<file path="src/rtl/modulo_batalha_naval_param.sv">
// ---------------------------------------------------------------------------
// modulo_batalha_naval_param
// Parametrised naval-battle board engine. Stores ship positions and attacks on
// a ROWS x COLS grid, resolves each confirmed attack as hit/miss/invalid,
// tracks the ship cells still standing and scans the LED matrix one column
// at a time.
//
// Optional feature macro: BLINK_HITS_EN (hit cells blink in ATTACK/OVER).
//
// Ports
//   clk        system clock, rising edge
//   Nclr       synchronous reset, active-low
//   mode       00 idle/clear, 01 place, 10 attack, 11 hold
//   lin_sel    target line index
//   col_sel    target column index
//   confirm    asynchronous push-button, active-high
//   m_col      column drive, one-hot, active-high
//   m_line     line drive, active-low
//   result     00 none, 01 miss, 10 hit, 11 invalid
//   hits_left  ship cells not yet hit
//   state      00 IDLE, 01 PLACE, 10 ATTACK, 11 OVER
//   game_over  high while in OVER
// ---------------------------------------------------------------------------
module modulo_batalha_naval_param #(
  parameter int unsigned ROWS      = 7,
  parameter int unsigned COLS      = 5,
  parameter int unsigned MAX_SHIPS = 9,
  parameter int unsigned SCAN_DIV  = 16
) (
  input  logic                             clk,
  input  logic                             Nclr,
  input  logic [1:0]                       mode,
  input  logic [$clog2(ROWS)-1:0]          lin_sel,
  input  logic [$clog2(COLS)-1:0]          col_sel,
  input  logic                             confirm,
  output logic [COLS-1:0]                  m_col,
  output logic [ROWS-1:0]                  m_line,
  output logic [1:0]                       result,
  output logic [$clog2(ROWS*COLS+1)-1:0]   hits_left,
  output logic [1:0]                       state,
  output logic                             game_over
);

  localparam int unsigned LW = $clog2(ROWS);
  localparam int unsigned CW = $clog2(COLS);
  localparam int unsigned HW = $clog2(ROWS*COLS+1);
  localparam int unsigned PW = (SCAN_DIV > 1) ? $clog2(SCAN_DIV) : 1;

  localparam logic [1:0] MODE_IDLE   = 2'b00;
  localparam logic [1:0] MODE_PLACE  = 2'b01;
  localparam logic [1:0] MODE_ATTACK = 2'b10;

  localparam logic [1:0] RES_NONE = 2'b00;
  localparam logic [1:0] RES_MISS = 2'b01;
  localparam logic [1:0] RES_HIT  = 2'b10;
  localparam logic [1:0] RES_INV  = 2'b11;

  typedef enum logic [1:0] {
    S_IDLE   = 2'b00,
    S_PLACE  = 2'b01,
    S_ATTACK = 2'b10,
    S_OVER   = 2'b11
  } state_t;

  state_t                    state_q;
  logic [ROWS-1:0][COLS-1:0] pos_q;
  logic [ROWS-1:0][COLS-1:0] atk_q;
  logic [HW-1:0]             hits_q;
  logic [1:0]                result_q;
  logic                      game_over_q;

  logic                      s1_q, s2_q, s3_q;
  logic                      pulse_c;
  logic                      in_range_c;
  logic                      cell_pos_c;
  logic                      cell_atk_c;

  logic [PW-1:0]             presc_q, presc_d;
  logic [CW-1:0]             col_q, col_d;
  logic [COLS-1:0]           m_col_q, m_col_d;
  logic [ROWS-1:0]           m_line_q, m_line_d;
  logic                      blink_on_c;

  // Button synchroniser plus edge-detect stage; one pulse per press.
  always_ff @(posedge clk) begin
    if (!Nclr) begin
      s1_q <= 1'b0;
      s2_q <= 1'b0;
      s3_q <= 1'b0;
    end else begin
      s1_q <= confirm;
      s2_q <= s1_q;
      s3_q <= s2_q;
    end
  end

  assign pulse_c = s2_q & ~s3_q;

  // Selected-cell lookup; out-of-range selections never index the arrays.
  always_comb begin
    in_range_c = (32'(lin_sel) < ROWS) && (32'(col_sel) < COLS);
    cell_pos_c = 1'b0;
    cell_atk_c = 1'b0;
    if (in_range_c) begin
      cell_pos_c = pos_q[lin_sel][col_sel];
      cell_atk_c = atk_q[lin_sel][col_sel];
    end
  end

  // Game FSM with board storage; mode changes win over a coincident pulse.
  always_ff @(posedge clk) begin
    if (!Nclr) begin
      state_q     <= S_IDLE;
      pos_q       <= '0;
      atk_q       <= '0;
      hits_q      <= '0;
      result_q    <= RES_NONE;
      game_over_q <= 1'b0;
    end else begin
      case (state_q)
        S_IDLE: begin
          pos_q       <= '0;
          atk_q       <= '0;
          hits_q      <= '0;
          result_q    <= RES_NONE;
          game_over_q <= 1'b0;
          if (mode == MODE_PLACE) state_q <= S_PLACE;
        end
        S_PLACE: begin
          if (mode == MODE_IDLE) begin
            state_q <= S_IDLE;
          end else if (mode == MODE_ATTACK && hits_q != '0) begin
            state_q  <= S_ATTACK;
            result_q <= RES_NONE;
          end else if (pulse_c) begin
            if (!in_range_c || cell_pos_c || hits_q == HW'(MAX_SHIPS)) begin
              result_q <= RES_INV;
            end else begin
              pos_q[lin_sel][col_sel] <= 1'b1;
              hits_q                  <= hits_q + HW'(1);
              result_q                <= RES_NONE;
            end
          end
        end
        S_ATTACK: begin
          if (mode == MODE_IDLE) begin
            state_q <= S_IDLE;
          end else if (pulse_c) begin
            if (!in_range_c || cell_atk_c) begin
              result_q <= RES_INV;
            end else begin
              atk_q[lin_sel][col_sel] <= 1'b1;
              if (cell_pos_c) begin
                result_q <= RES_HIT;
                hits_q   <= hits_q - HW'(1);
                // Last ship cell sunk: game ends on this same edge.
                if (hits_q == HW'(1)) begin
                  state_q     <= S_OVER;
                  game_over_q <= 1'b1;
                end
              end else begin
                result_q <= RES_MISS;
              end
            end
          end
        end
        S_OVER: begin
          if (mode == MODE_IDLE) begin
            state_q     <= S_IDLE;
            game_over_q <= 1'b0;
          end
        end
      endcase
    end
  end

`ifdef BLINK_HITS_EN
  logic [19:0] blink_q;

  // Free-running blink timebase for hit cells.
  always_ff @(posedge clk) begin
    if (!Nclr) blink_q <= '0;
    else       blink_q <= blink_q + 20'd1;
  end

  assign blink_on_c = blink_q[19];
`else
  assign blink_on_c = 1'b1;
`endif

  // Scan next-state: column drive and line data are built from the same
  // next column index so both registers switch together.
  always_comb begin
    presc_d = presc_q + PW'(1);
    col_d   = col_q;
    if (presc_q == PW'(SCAN_DIV - 1)) begin
      presc_d = '0;
      col_d   = (col_q == CW'(COLS - 1)) ? '0 : col_q + CW'(1);
    end
    m_col_d = COLS'(1) << col_d;
    for (int l = 0; l < ROWS; l++) begin
      if (state_q == S_ATTACK || state_q == S_OVER)
        m_line_d[l] = ~(atk_q[l][col_d] & (~pos_q[l][col_d] | blink_on_c));
      else
        m_line_d[l] = ~pos_q[l][col_d];
    end
  end

  // Scan registers.
  always_ff @(posedge clk) begin
    if (!Nclr) begin
      presc_q  <= '0;
      col_q    <= '0;
      m_col_q  <= COLS'(1);
      m_line_q <= '1;
    end else begin
      presc_q  <= presc_d;
      col_q    <= col_d;
      m_col_q  <= m_col_d;
      m_line_q <= m_line_d;
    end
  end

  assign m_col     = m_col_q;
  assign m_line    = m_line_q;
  assign result    = result_q;
  assign hits_left = hits_q;
  assign state     = state_q;
  assign game_over = game_over_q;

endmodule

</file>
<file path="config.mk">
export PLATFORM = asap7
export DESIGN_NAME = modulo_batalha_naval_param
export DESIGN_NICKNAME = d
export VERILOG_FILES = /design/src/rtl/modulo_batalha_naval_param.sv
export SDC_FILE = /design/constraint.sdc
export NUM_CORES = 1
export LEC_CHECK = 0
export ABC_AREA = 1
export BUFFER_PORTS_ARGS = -buffer_cell BUFx2_ASAP7_75t_R
export CORE_AREA = 2 2 17.2 17.4
export CORNER = WC
export DETAILED_ROUTE_END_ITERATION = 10
export DIE_AREA = 0 0 19.2 19.4
export PLACE_DENSITY_LB_ADDON = 0.3
export SLEW_MARGIN = 40
export SYNTH_ARGS = -nofsm -noshare
export SYNTH_HDL_FRONTEND = slang
export SYNTH_SLANG_ARGS = --single-unit
</file>
<file path="constraint.sdc">
# times in ps, capacitances in fF
create_clock -name clk -period 540 [get_ports clk]
set_input_delay 81 -clock clk [delete_from_list [all_inputs] [get_ports clk]]
set_output_delay 81 -clock clk [all_outputs]
set_load 0.5 [all_outputs]
</file>
== Word level (Yosys, flattened, before mapping) ==
Cells that the tools add are included.
W data, S select, Z words.

* Output and inout bits: 23
* Logic and storage cells: 200
* Flip-flop bits (word level): 103

* Eq/ne operators: 26
* Shift-type cells: 1
* Reduce and logical (&&, ||, !) cells: 23
* Bitwise operators: 19
* $lt $le $gt $ge: 7
* Add/sub/neg operators: 4
* Muxes and demuxes: 95

{| class="wikitable"
|+ Operators with widths
! operator !! count
|-
| $mux W35 || 7
|-
| $pmux W35 S2 || 2
|-
| $or A35 B35 Y35 || 2
|-
| $bmux W1 S3 || 16
|-
| $mux W6 || 8
|-
| $mux W2 || 17
|-
| $mux W1 || 32
|-
| $bmux W5 S3 || 2
|-
| $ne A2 B2 Y1 const B || 11
|-
| $ne A3 B3 Y1 const B || 6
|-
| $pmux W6 S3 || 1
|-
| $not A1 Y1 || 16
|-
| $demux W5 S3 || 1
|-
| $mux W5 || 3
|-
| $reduce_and A7 Y1 || 2
|-
| $lt A3 B4 Y1 const B || 3
|-
| $reduce_and A5 Y1 || 2
|-
| $reduce_and A9 Y1 || 1
|-
| $pmux W2 S4 || 1
|-
| $add A6 B1 Y6 const B || 1
|-
| $eq A2 B2 Y1 const B || 3
|-
| $eq A6 B1 Y1 const B || 1
|-
| $eq A6 B4 Y1 const B || 1
|-
| $ge A3 B1 Y1 const B || 2
|-
| other kinds (22) || 34
|}

== Depth between registers and ports, before layout ==
* Depth after elaboration: 12
* Gate-level depth with buffers: 15

== Least setup slack after synthesis ==
OpenSTA, ideal clock, no wires.

* Path type: input -> register
* Start point: in lin_sel[0]
* End point: reg hits_q[3], in the netlist hits_left[3]
* Path buffers: 2
* Data arrival time: 474.8 ps
* Library setup time: 29.9 ps
* Cell stages on the path: 15
* Path slack: 35.3 ps
* Data required time: 510.1 ps
* Path through: BUFx12f -> INVx5 -> BUFx3 -> NOR2x1 -> OAI21x1 -> AOI21x1 -> OAI21x1 -> NAND2x1 -> OAI21x1 -> NAND2x1 -> AOI21x1 -> NOR2x2 -> INVx5 -> OAI21x1 -> AOI21x1

* Longest elaborated chain between the ends: 9

{| class="wikitable"
|+ Ends and longest elaborated chain
! item !! RTL line !! text
|-
| from (decl) || 33 || <nowiki>input logic [$clog2(ROWS)-1:0] lin_sel,</nowiki>
|-
| $bmux W5 S3 || 105 || <nowiki>cell_pos_c = pos_q[lin_sel][col_sel];</nowiki>
|-
| $mux W5 (not written as such) || 105 ||
|-
| $bmux W1 S3 || 105 ||
|-
| $mux W1 (not written as such) || 105 ||
|-
| $mux W1 || 104 || <nowiki>if (in_range_c) begin</nowiki>
|-
| $logic_or A1 B1 Y1 (2 in a row) || 136 || <nowiki>if (!in_range_c || cell_pos_c || hits_q == HW'(MAX_SHIPS)) begin</nowiki>
|-
| $ne A2 B2 Y1 (no source line) || - ||
|-
| $reduce_and A9 Y1 (no source line) (*) || - ||
|-
| to (signal assigned) || 140 || <nowiki>hits_q <= hits_q + HW'(1);</nowiki>
|-
| to (signal assigned) || 155 || <nowiki>hits_q <= hits_q - HW'(1);</nowiki>
|-
| to (decl) || 68 || <nowiki>logic [HW-1:0] hits_q;</nowiki>
|}

Mark *: on every way between the ends. The rest lies on a longest branch, timed or not. The select of a mux whose other input is x is not followed.
A chain may end at the register's enable or synchronous reset.

== Worst setup path in the final report ==
* Start point: reg presc_q[1]
* End point: reg m_line_q[1], in the netlist m_line[1]

* Longest elaborated chain between the ends: 6

{| class="wikitable"
|+ Ends and longest elaborated chain
! item !! RTL line !! text
|-
| from (decl) || 78 || <nowiki>logic [PW-1:0] presc_q, presc_d;</nowiki>
|-
| from (signal assigned) || 217 || <nowiki>presc_q <= presc_d;</nowiki>
|-
| $eq A4 B4 Y1 (*) || 196 || <nowiki>if (presc_q == PW'(SCAN_DIV - 1)) begin</nowiki>
|-
| $mux W3 (*) || 196 ||
|-
| $bmux W1 S3, on equally long branches || 205, 203 ||
|-
| $mux W1, on equally long branches || 205, 203 ||
|-
| $not A1 Y1, on equally long branches || 205, 203 ||
|-
| $mux W1 (*) || 202 || <nowiki>if (state_q == S_ATTACK || state_q == S_OVER)</nowiki>
|-
| to (signal assigned) || 220 || <nowiki>m_line_q <= m_line_d;</nowiki>
|-
| to (decl) || 81 || <nowiki>logic [ROWS-1:0] m_line_q, m_line_d;</nowiki>
|}

Marked as above.

==> flow_metrics.env <==
export IMPL_outcome="complete, no violations"
export IMPL_synth_nets=896
export IMPL_max_clock_path_buffers=2
export IMPL_drv_cap=0
export IMPL_core_region_area_sq_um=229
export IMPL_fin_worst_skew_ps=8.80
export IMPL_dieArea_sq_um=372
export IMPL_whs_ps=25.7
export IMPL_worst_slack_ps=24.6
export IMPL_worst_slew_pin_slew_ps=192
export IMPL_worstSetupPathType="register to register"
export IMPL_p_leak_nw=1480
export IMPL_synth_xor_area_frac=0.00785
export IMPL_drtPass1Iterations=2
export IMPL_hp_class="input port to register"
export IMPL_reg2reg_to="m_line[1]"
export IMPL_syn_area_per_cell_sq_um=0.115
export IMPL_grt_start_max_net_pins=26
export IMPL_ant_nets=0
export IMPL_cts_root_buf="BUFx4"
export IMPL_synth_area_sq_um=102
export IMPL_layout_common_cells="AOI21x1, INVx1, DFFHQNx1"
export IMPL_start_kind="register"
export IMPL_io_pins=34
export IMPL_globalplace_congestion=0.588
export IMPL_viasPerCell=6.89
export IMPL_period_share=0.954
export IMPL_synth_compound_area_share=0.320
export IMPL_setup_tns_ps=0
export IMPL_synth_comb_area_leader="compound AO/OA/AOI/OAI gates"
export IMPL_synth_async_reset_ratio=0
export IMPL_netlist_area_leader_share=0.294
export IMPL_cts_buffers=9
export IMPL_r2r_start="presc_q[1]"
export IMPL_endpoint="m_line[1]"
export IMPL_ys_warn_count=1
export IMPL_postLayoutCellArea_sq_um=115
export IMPL_worst_setup_path_end_kind="register"
export IMPL_rsz0062_at_grt="false"
export IMPL_clock_sinks=103
export IMPL_hpwl_mm=1.75
export IMPL_final_common_cell="AOI21x1"
export IMPL_yosysSeqAreaShare=0.294
export IMPL_cts_tree="built"
export IMPL_r2r_cells=12
export IMPL_syn_inst=885
export IMPL_grt_ovfl_total=0
export IMPL_worstPathMaxFanout=9
export IMPL_die_y_um=19.4
export IMPL_required_ps=621
export IMPL_grt_usage=0.0729
export IMPL_drc=0
export IMPL_dpl_cell_area_sq_um=112
export IMPL_final_hold_violation_count=0
export IMPL_final_setup_viol_count=0
export IMPL_rows=56
export IMPL_netlist_top_cells_area="DFFHQNx1, AOI21x1, NOR2x1"
export IMPL_port_buffer_count=33
export IMPL_pwr_density_cell_mw_per_mm2=4580
export IMPL_start_util=0.447
export IMPL_wl_mm=2.27
export IMPL_grt_pass1_wl_mm=3.52
export IMPL_vdd_drop_max_v=0.00192
export IMPL_power_w=0.000526
export IMPL_synth_top_area_cell="DFFHQNx1"
export IMPL_finalCriticalPeriod_ps=515
export IMPL_area_growth_pct=12.5
export IMPL_synth_simple_area_share=0.269
export IMPL_synth_fa_ha_area_frac=0
export IMPL_clk_latency_ps=104
export IMPL_setup_worst_path_start="presc_q[1]"
export IMPL_vias=7535
export IMPL_slew_viol_final=0
export IMPL_max_clock_freq_ghz=1.94
export IMPL_initialDrtViolationCount=109
export IMPL_clkTransAtPathRegs_ps=51
export IMPL_slew_headroom=0.401
export IMPL_grt_pass1_vias=6761
export IMPL_htree_levels=3
export IMPL_place_ws_ps=-18.8
export IMPL_synth_flop_cell="DFFHQNx1"
export IMPL_avgRoutedWirePerCell_um=2.08
export IMPL_cp_arrival_ps=597
export IMPL_synth_cell_types=30
export IMPL_layout_nets=988
export IMPL_ys_ff_latch=103
export IMPL_r2r_setup_slack_ps=25
export IMPL_die_x_um=19.2
export IMPL_drive_above_1_share=0.229
export IMPL_antenna_cells=0
## cell usage after synthesis, types with 7 or more instances
library cell / count
OR3x1: 48
OR2x2: 11
NAND3x1: 10
BUFx6f: 7
NOR2x1: 97
AND3x1: 23
BUFx3: 8
OAI21x1: 62
OA21x2: 21
AOI21x1: 138
AND2x2: 17
NAND2x1: 90
AO21x1: 61
BUFx2: 38
INVx1: 117
DFFHQNx1: 103
## where the power goes
part / leakage [nW] / internal [W] / switching [W] / total [W]
logic: 1170 / 0.0000842 / 0.000127 / 0.000213
registers: 267 / 0.000188 / 0.00000551 / 0.000194
clock network: 40.7 / 0.0000508 / 0.0000688 / 0.000120
total: 1480 / 0.000323 / 0.000202 / 0.000526
## timing repair
item | in CTS | in global routing
endpoints found under the hold margin | 1 | 0
hold buffers | 1 | 0
setup buffers | 0 | 3
setup endpoints to repair | 0 | 7
gates resized for setup | 0 | 4
## state kept, by name, indices dropped and copies added (netlist names)
signal     count
state          2
col_q          3
pos_q         35
presc_q        4
s1_q           1
m_col          5
hits_left      6
m_line         7
s2_q           1
result         2
atk_q         35
s3_q           1
game_over      1
## cell families after synthesis
group                  Yosys count
XOR/XNOR                         5
buffers and inverters          179
AO/OA/AOI/OAI                  295
AND/OR/NAND/NOR                303
flip-flops                     103
## critical path, cell delays in order (launching register included)
cell	delay, ps
DFFHQNx1	93
OR2x2	52
NOR2x1	23
AND2x2	40
INVx1	27
NOR2x1	30
NOR2x2	35
BUFx3	51
OA21x2	41
OA21x2	28
OAI21x1	24
NOR2x1	27
OAI21x1	21
## worst min path at each step
stage                        from  slack, ps  endpoint  cells past startpoint
final                     confirm         26      s1_q                      3
after CTS                 confirm         24      s1_q                      3
after global routing      confirm         18      s1_q                      3
after global placement       s1_q         72      s2_q                      1
after floorplan              s1_q         72      s2_q                      1
after detailed placement     s1_q         73      s2_q                      1
## stage by stage
step / utilization / cells
floorplan: - / 885
global placement: 0.486 / 1065
detailed placement: 0.489 / 1073
CTS: 0.501 / 1090
global route: 0.503 / 1094
finish: 0.503 / 1094
## routing by layer
metal  up-vias  GRT usage  routed length (um)
M5           0     0.0124                  32
M3         328      0.147                1130
M7           -          0                   0
M2        4117      0.178                 945
M6           0          0                   0
M1        3066          -                   -
M4          24     0.0156                 158
## layout make-up
type                       instances  area, sq um
fill                            1248          114
multi-input combinational        603         61.1
sequential                       103         30.0
timing repair buffer             139         12.5
inverter                         121         5.47
tap                              112         3.27
clock buffer                      11         1.56
clock inverter                     5        0.977
(Power assumes the default switching activity.)
